===== src/rtl/fft_butterfly_pkg.sv =====
// Shared FFT constants and complex {re,im} container types used by the
// butterfly, the address generator and the twiddle ROM.
package fft_pkg;
   localparam int N      = 32;
   localparam int LOG2N  = 5;
   localparam int DW_DEF = 16;
   localparam int TW_DEF = 16;
   localparam int AW     = LOG2N;
   localparam int TWAW   = LOG2N - 1;

   typedef struct packed {
      logic signed [DW_DEF-1:0] re;
      logic signed [DW_DEF-1:0] im;
   } cplx_t;

   typedef struct packed {
      logic signed [TW_DEF-1:0] re;
      logic signed [TW_DEF-1:0] im;
   } twid_t;

   function automatic cplx_t cplx_pack(input logic signed [DW_DEF-1:0] re,
                                       input logic signed [DW_DEF-1:0] im);
      cplx_t c;
      c.re = re;
      c.im = im;
      return c;
   endfunction

   function automatic logic signed [DW_DEF-1:0] cplx_re(input cplx_t c);
      return c.re;
   endfunction

   function automatic logic signed [DW_DEF-1:0] cplx_im(input cplx_t c);
      return c.im;
   endfunction
endpackage


===== src/rtl/fft_butterfly_cmul.sv =====
// Two-cycle complex multiplier W*B: partial products, then sum, round
// (add 2^(TW-2), arithmetic shift by TW-1) and saturate to DW bits.
module fft_cmul
   import fft_pkg::*;
#(
   parameter int DW = DW_DEF,
   parameter int TW = TW_DEF
) (
   input  logic            clk,
   input  logic            reset,
   input  logic            in_valid,
   input  logic [2*DW-1:0] b,
   input  logic [2*TW-1:0] w,
   output logic            out_valid,
   output logic            busy,
   output logic [2*DW-1:0] wb
);
   localparam int PW = DW + TW;
   localparam logic signed [PW:0] RND = (PW+1)'(2**(TW-2));

   logic signed [DW-1:0] b_re, b_im;
   logic signed [TW-1:0] w_re, w_im;
   logic signed [PW-1:0] p_rr, p_ii, p_ri, p_ir;
   logic signed [PW:0]   re_full, im_full, re_shift, im_shift;
   logic                 v2, v3;

   assign b_re = b[2*DW-1:DW];
   assign b_im = b[DW-1:0];
   assign w_re = w[2*TW-1:TW];
   assign w_im = w[TW-1:0];

   function automatic logic [DW-1:0] sat(input logic signed [PW:0] x);
      if (x[PW:DW-1] == {(PW-DW+2){x[PW]}})
         return x[DW-1:0];
      else
         return x[PW] ? {1'b1, {(DW-1){1'b0}}} : {1'b0, {(DW-1){1'b1}}};
   endfunction

   always_ff @(posedge clk or posedge reset) begin
      if (reset) begin
         v2 <= 1'b0;
         v3 <= 1'b0;
      end else begin
         v2 <= in_valid;
         v3 <= v2;
      end
   end

   always_ff @(posedge clk) begin
      p_rr <= PW'(b_re) * PW'(w_re);
      p_ii <= PW'(b_im) * PW'(w_im);
      p_ri <= PW'(b_re) * PW'(w_im);
      p_ir <= PW'(b_im) * PW'(w_re);
   end

   always_comb begin
      re_full  = (PW+1)'(p_rr) - (PW+1)'(p_ii) + RND;
      im_full  = (PW+1)'(p_ri) + (PW+1)'(p_ir) + RND;
      re_shift = re_full >>> (TW-1);
      im_shift = im_full >>> (TW-1);
   end

   always_ff @(posedge clk) begin
      wb <= {sat(re_shift), sat(im_shift)};
   end

   assign out_valid = v3;
   assign busy      = v2 | v3;
endmodule


===== src/rtl/fft_butterfly.sv =====
// Radix-2 DIT butterfly X=A+W*B, Y=A-W*B, fixed 4-cycle issue-to-write latency.
// Define FFT_BFLY_SCALE_EN for a rounded 1/2 scaling of each output instead of saturation.
module fft_butterfly
   import fft_pkg::*;
#(
   parameter int DW = DW_DEF,
   parameter int TW = TW_DEF
) (
   input  logic            clk,
   input  logic            reset,
   input  logic            in_valid,
   input  logic [AW-1:0]   address_a,
   input  logic [AW-1:0]   address_b,
   input  logic [TWAW-1:0] twiddle_address,
   output logic [AW-1:0]   rd_addr_a,
   output logic [AW-1:0]   rd_addr_b,
   output logic [TWAW-1:0] tw_addr,
   input  logic [2*DW-1:0] rd_data_a,
   input  logic [2*DW-1:0] rd_data_b,
   input  logic [2*TW-1:0] tw_data,
   output logic            wr_en,
   output logic [AW-1:0]   wr_addr_a,
   output logic [AW-1:0]   wr_addr_b,
   output logic [2*DW-1:0] wr_data_a,
   output logic [2*DW-1:0] wr_data_b,
   output logic            busy
);
   logic            v0, v1, v3, cmul_busy;
   logic [AW-1:0]   a0_addr, b0_addr, a1_addr, b1_addr;
   logic [AW-1:0]   a2_addr, b2_addr, a3_addr, b3_addr;
   logic [2*DW-1:0] a1, b1, a2, a3, wb;
   logic [2*TW-1:0] w1;
   logic [DW:0]     x_re, x_im, y_re, y_im;

   assign rd_addr_a = address_a;
   assign rd_addr_b = address_b;
   assign tw_addr   = twiddle_address;

   function automatic logic [DW-1:0] fin(input logic [DW:0] s);
`ifdef FFT_BFLY_SCALE_EN
      return DW'((s + (DW+1)'(1)) >> 1);
`else
      if (s[DW] == s[DW-1])
         return s[DW-1:0];
      else
         return s[DW] ? {1'b1, {(DW-1){1'b0}}} : {1'b0, {(DW-1){1'b1}}};
`endif
   endfunction

   always_ff @(posedge clk or posedge reset) begin
      if (reset) begin
         v0 <= 1'b0;
         v1 <= 1'b0;
      end else begin
         v0 <= in_valid;
         v1 <= v0;
      end
   end

   // Data and address pipeline runs freely; only the valid bits qualify it.
   always_ff @(posedge clk) begin
      a0_addr <= address_a;
      b0_addr <= address_b;
      a1_addr <= a0_addr;
      b1_addr <= b0_addr;
      a2_addr <= a1_addr;
      b2_addr <= b1_addr;
      a3_addr <= a2_addr;
      b3_addr <= b2_addr;
      a1      <= rd_data_a;
      b1      <= rd_data_b;
      w1      <= tw_data;
      a2      <= a1;
      a3      <= a2;
   end

   fft_cmul #(.DW(DW), .TW(TW)) u_cmul (
      .clk       (clk),
      .reset     (reset),
      .in_valid  (v1),
      .b         (b1),
      .w         (w1),
      .out_valid (v3),
      .busy      (cmul_busy),
      .wb        (wb)
   );

   always_comb begin
      x_re = {a3[2*DW-1], a3[2*DW-1:DW]} + {wb[2*DW-1], wb[2*DW-1:DW]};
      x_im = {a3[DW-1], a3[DW-1:0]} + {wb[DW-1], wb[DW-1:0]};
      y_re = {a3[2*DW-1], a3[2*DW-1:DW]} - {wb[2*DW-1], wb[2*DW-1:DW]};
      y_im = {a3[DW-1], a3[DW-1:0]} - {wb[DW-1], wb[DW-1:0]};
   end

   always_ff @(posedge clk or posedge reset) begin
      if (reset) begin
         wr_en     <= 1'b0;
         wr_addr_a <= '0;
         wr_addr_b <= '0;
         wr_data_a <= '0;
         wr_data_b <= '0;
      end else begin
         wr_en     <= v3;
         wr_addr_a <= a3_addr;
         wr_addr_b <= b3_addr;
         wr_data_a <= {fin(x_re), fin(x_im)};
         wr_data_b <= {fin(y_re), fin(y_im)};
      end
   end

   assign busy = v0 | v1 | cmul_busy | wr_en;
endmodule


===== config.mk =====
export PLATFORM = ihp-sg13g2
export DESIGN_NAME = fft_butterfly
export DESIGN_NICKNAME = d
export VERILOG_FILES = /design/src/rtl/fft_butterfly_pkg.sv /design/src/rtl/fft_butterfly_cmul.sv /design/src/rtl/fft_butterfly.sv
export SDC_FILE = /design/constraint.sdc
export NUM_CORES = 2
export LEC_CHECK = 0
export BUFFER_PORTS_ARGS = -buffer_cell sg13g2_buf_2
export CORE_ASPECT_RATIO = 1.4
export CORE_MARGIN = 20
export CORE_UTILIZATION = 35
export DETAILED_ROUTE_END_ITERATION = 6
export PLACE_DENSITY_LB_ADDON = 0.25
export SLEW_MARGIN = 20
export SYNTH_ARGS = -nofsm -noshare
export SYNTH_HDL_FRONTEND = slang
export SYNTH_SLANG_ARGS = --single-unit

===== constraint.sdc =====
create_clock -name clk -period 5.7 [get_ports clk]
set_input_delay 1.14 -clock clk [delete_from_list [all_inputs] [get_ports clk]]
set_output_delay 1.14 -clock clk [all_outputs]
set_load 0.02 [all_outputs]

=== Yosys cells after proc, flatten, opt, wreduce, memory -nomap -nowiden ===
Index checks and enable logic that the tools add are counted.
Widths: inputs -> output; s select.

* Input bits: 113
* Register bits: 439
* Output and inout bits: 90
* Logic and storage cells: 61

* Muxes and demuxes: 12
* Multiply operators: 4
* Equality and inequality tests: 6
* $add $sub $neg: 8
* Bitwise logic cells: 4

{| class="wikitable"
|+ Operators with widths
! kind !! count
|-
| $mux 16 || 12
|-
| $mul 16x16->32 || 4
|-
| $add 33x16->33 const B || 2
|-
| $add 16x16->17 || 2
|-
| $sub 16x16->17 || 2
|-
| $add 32x32->33 || 1
|-
| $sub 32x32->33 || 1
|-
| $eq 1x1->1 || 4
|-
| $eq 2x2->1 || 2
|-
| $or 1x1->1 || 4
|}

=== Depth between registers and ports, before layout ===
* Word-level depth: 4
* Gate-level depth with buffers: 43
* Gate-level depth less buffers: 31

=== Hierarchy ===
A second synthesis with hierarchy kept.

* Cells, all modules: 10,693
* Area, all modules: 125,136.6 um^2

{| class="wikitable"
|+ By module, submodules not included
! module !! instances !! cells an instance !! seq. area each (um^2) !! area each (um^2)
|-
| fft_cmul || 1 || 9,745 || 7,936.2 || 105,024.3
|-
| fft_butterfly || 1 || 948 || 13,569.9 || 20,112.2
|}

=== Least setup slack after synthesis ===
Ideal clock, no wire load.

* Path kind: reg-to-reg
* Start point: register w1[20]
* End point: register u_cmul.p_ir[30]
* Buffers on the path: 8
* Arrival: 4.184 ns
* Data required time: 5.577 ns
* Setup slack: 1.393 ns
* Period minus slack after synthesis: 4.307 ns
* Setup time: 0.123 ns
* Cell stages (with the launch flop): 40
* Cell sequence: dfrbpq_1 buf_8 nor2_1 buf_2 or3_1 a221oi_1 buf_2 xnor2_1 xor2_1 buf_4 o21ai_1 a221oi_1 xor2_1 nand3b_1 a21oi_2 a21oi_1 o21ai_1 a221oi_1 [4 not listed] a21oi_2 o21ai_1 buf_2 a22oi_1 o21ai_1 and4_1 buf_8 o21ai_1 a22oi_1 nand3_1 a21oi_2 or2_2 nand3_1 a21o_1 a21o_1 nand3b_1 a22oi_1 xnor2_1

* Word-level cells in the longest chain between the ends: 1

{| class="wikitable"
|+ Ends and longest elaborated chain
! element !! line !! source
|-
| start: declaration || fft_butterfly.sv:32 || <nowiki>logic [2*TW-1:0] w1;</nowiki>
|-
| start signal: assignment || fft_butterfly.sv:72 || <nowiki>w1 <= tw_data;</nowiki>
|-
| $mul 16x16->32 || fft_butterfly_cmul.sv:53 || <nowiki>p_ir <= PW'(b_im) * PW'(w_re);</nowiki>
|-
| end signal: assignment || fft_butterfly_cmul.sv:53 ||
|-
| end: declaration || fft_butterfly_cmul.sv:23 || <nowiki>logic signed [PW-1:0] p_rr, p_ii, p_ri, p_ir;</nowiki>
|}

No other way between the ends.

=== Worst setup path in the final report ===
* Start point: register b1[1]
* End point: register u_cmul.p_ir[30]

* Word-level cells in the longest chain between the ends: 1

{| class="wikitable"
|+ Ends and longest elaborated chain
! element !! line !! source
|-
| start: declaration || fft_butterfly.sv:31 || <nowiki>logic [2*DW-1:0] a1, b1, a2, a3, wb;</nowiki>
|-
| start signal: assignment || fft_butterfly.sv:71 || <nowiki>b1 <= rd_data_b;</nowiki>
|-
| $mul 16x16->32 || fft_butterfly_cmul.sv:53 ||
|}

No other way between the ends.

==> impl_metrics.toml <==
[critical_path]
cp_max_fo = 8
critPathArrivalTime_ns = 5.46
cpMaxStageDelayCell = "dfrbpq_1"
crit_type = "register to register"
required_ns = 5.91
critPathBufInv = 4
max_stage_delay_ns = 0.31
crit_family = "compound AO/OA/AOI/OAI gates"
worstSetupStartpointType = "register"
cp-end-kind = "register"

[logic_synthesis]
synth-seq-area-share_pct = 17.0
synth_ff_type = "dfrbpq_1"
netlist_area_sq_um = 126000
yosys_warnings = 1
syn_avg_cell_area_sq_um = 11.8
syn_inst = 10700
ys_types = 42
synthSimpleGateAreaFrac_pct = 26.7
synth_compound_gate_area_share_pct = 17.3
ys_ff_latch = 439
synth_mux_area_share_pct = 0.446
synth_comb_area_leader = "XOR/XNOR gates"
synthXorXnorAreaFrac_pct = 27.2

[die]
coreArea_sq_um = 359000
start_util_pct = 35.2
die_y_um = 751
io_pins = 203
die_w_um = 548
rows = 187
tap_cells = 0
dieArea_sq_um = 411000

[finish]
drive_gt1_share_pct = 4.08
mostFrequentLayoutCells = "nand2_1 (1788), xnor2_1 (1782), o21ai_1 (1146)"
layout.cells.non_filler = 10800
postLayoutCellArea_sq_um = 126000
synthToLayoutAreaGrowth_pct = -0.241
nNetsFinal = 10900
layout_commonest_cell = "nand2_1"

[placement]
placed_area_sq_um = 123000
routabilityCongestion = 0.512
port_buffers = 194
dp.final_hpwl_um = 247000
dp_cells = 10700

[drt]
routed_wl_um = 292000
postRouteAntennaNets = 0
num_vias = 66600
drcViolationCount = 0
wl_metal2_um = 157000
wl_metal4_um = 24900
wl_metal3_um = 110000
routed_via_density = 6.18
wire_per_inst_um = 27.0
first_pass_iters = 5
drt-initial-drc-count = 4235

[grt]
grt_pass1_wl_um = 431000
grt_start_max_net_pins = 9
grt_usage_pct = 8.80
antenna_found_initial = 13
grt-ovfl-total = 0
first_global_vias = 61300

[timing]
max_freq_mhz = 190
drv_fanout = 0
final_max_slew_viol_count = 0
tightest_slew_ns = 0.508
holdWs_ns = 0.189
fin_crit_ns = 5.25
finalSetupViolations = 0
clock_skew_ns = 0.0296
period_share_pct = 92.2
finalHoldViolations = 0
slew_headroom_pct = 79.7

[clocking]
cts-htree-levels = 3
cts_buffers = 65
clkLatencyLatePin_ns = 0.35
ctsRootBufferMaster = "buf_16"
clock-sinks = 439
clk_pin_slew_worst_paths_ns = 0.03
cts_buffer_depth = 3
cts_tree = "built"

[power]
max-vdd-ir-drop_mv = 25.7
p_leak_uw = 15.0
power.total_uw = 34900
powerDensity_nw_per_um2 = 277

[run]
cap_viol_max_count = 0

[outcome]
status = "finished clean"

[worst_hold_path]
hp-class = "register to register"
## stage by stage
stage | worst slack, ns | util [%] | setup TNS (ns)
3_3_place_gp | 0.0365 | 34.2 | 0
6_report | 0.446 | 35.1 | 0
5_1_grt | -0.0532 | 35.1 | -0.0532
2_1_floorplan | 1.39 | - | 0
3_5_place_dp | 0.198 | 34.2 | 0
4_1_cts | 0.166 | 35.1 | 0
## cell usage after synthesis (all sizes together), types with 35 or more instances
| cell | number | area, sq um |
|---|---|---|
| nand2 | 1816 | 13300 |
| xnor2 | 1782 | 25900 |
| buf | 1205 | 12800 |
| o21ai | 1146 | 10400 |
| nor2 | 825 | 6020 |
| a21oi | 653 | 6050 |
| xor2 | 579 | 8400 |
| dfrbpq | 439 | 21500 |
| and2 | 302 | 2740 |
| inv | 277 | 1510 |
| nand2b | 265 | 2410 |
| or2 | 263 | 2390 |
| nor2b | 210 | 1930 |
| a21o | 192 | 2440 |
| a22oi | 183 | 1990 |
| nand3 | 132 | 1200 |
| nor3 | 107 | 992 |
| nand4 | 104 | 1130 |
| a221oi | 64 | 929 |
| nor4 | 35 | 403 |
## cell families after synthesis
kind of cell,Yosys count
AOI/OAI and AO/OA,2238
xor gates and xnor gates,2361
buffers and inverters,1482
DFF,439
muxes,31
other,1
and+or+nand+nor,4155
## final timing paths
check	from	end	slack (ns)	depth (start not counted)
worst min register to register	a2[0]	a3[0]	0.19	0
worst max-delay path	b1[1]	u_cmul.p_ir[30]	0.45	35
worst max register to register	b1[1]	u_cmul.p_ir[30]	0.45	35
min in group asynchronous	reset	wr_data_b[9]	1.11	2
worst min-delay path	a2[0]	a3[0]	0.19	0
max in group asynchronous	reset	v1	3.83	5
## power by group
part / switching, uW / internal [uW]
clock: 1020 / 1680
combinational: 14800 / 10300
sequential: 612 / 6380
total: 16400 / 18400
## routing by layer
layer | GRT usage (%) | vias up | part of all wire [%]
Metal1 | - | 34200 | -
Metal2 | 23.4 | 30100 | 54
Metal3 | 12.0 | 2248 | 38
Metal4 | 0.971 | 22 | 8.6
Metal5 | 0 | - | 0.025
## sequential cells by signal, indices dropped and copies added (netlist names), 5 cells and up
register     flops
wr_addr_b        5
u_cmul.p_ri     32
b0_addr          5
a3              32
a2_addr          5
b2_addr          5
u_cmul.p_rr     32
a1_addr          5
wr_addr_a        5
b3_addr          5
wr_data_b       32
b1_addr          5
a1              32
a2              32
b1              32
w1              32
u_cmul.wb       32
u_cmul.p_ir     32
wr_data_a       32
a0_addr          5
a3_addr          5
u_cmul.p_ii     32
## area by class of cell
| class | instances | area (sq um) |
|---|---|---|
| diodes | 2 | 10.9 |
| clock buffers | 66 | 2990 |
| clock inverters | 3 | 18.1 |
| fillers | 24100 | 233000 |
| inverters | 277 | 1510 |
| multi-input cells | 8785 | 90400 |
| flip-flops and latches | 439 | 21500 |
| tie cells | 360 | 2610 |
| repair buffers | 852 | 6860 |
## repair_timing
action | 4_1_cts | 5_1_grt
setup endpoints to repair | 0 | 10
hold buffers | 0 | 0
setup buffers | 0 | 18
gates resized for setup | 0 | 13
(Power assumes the default switching activity.)
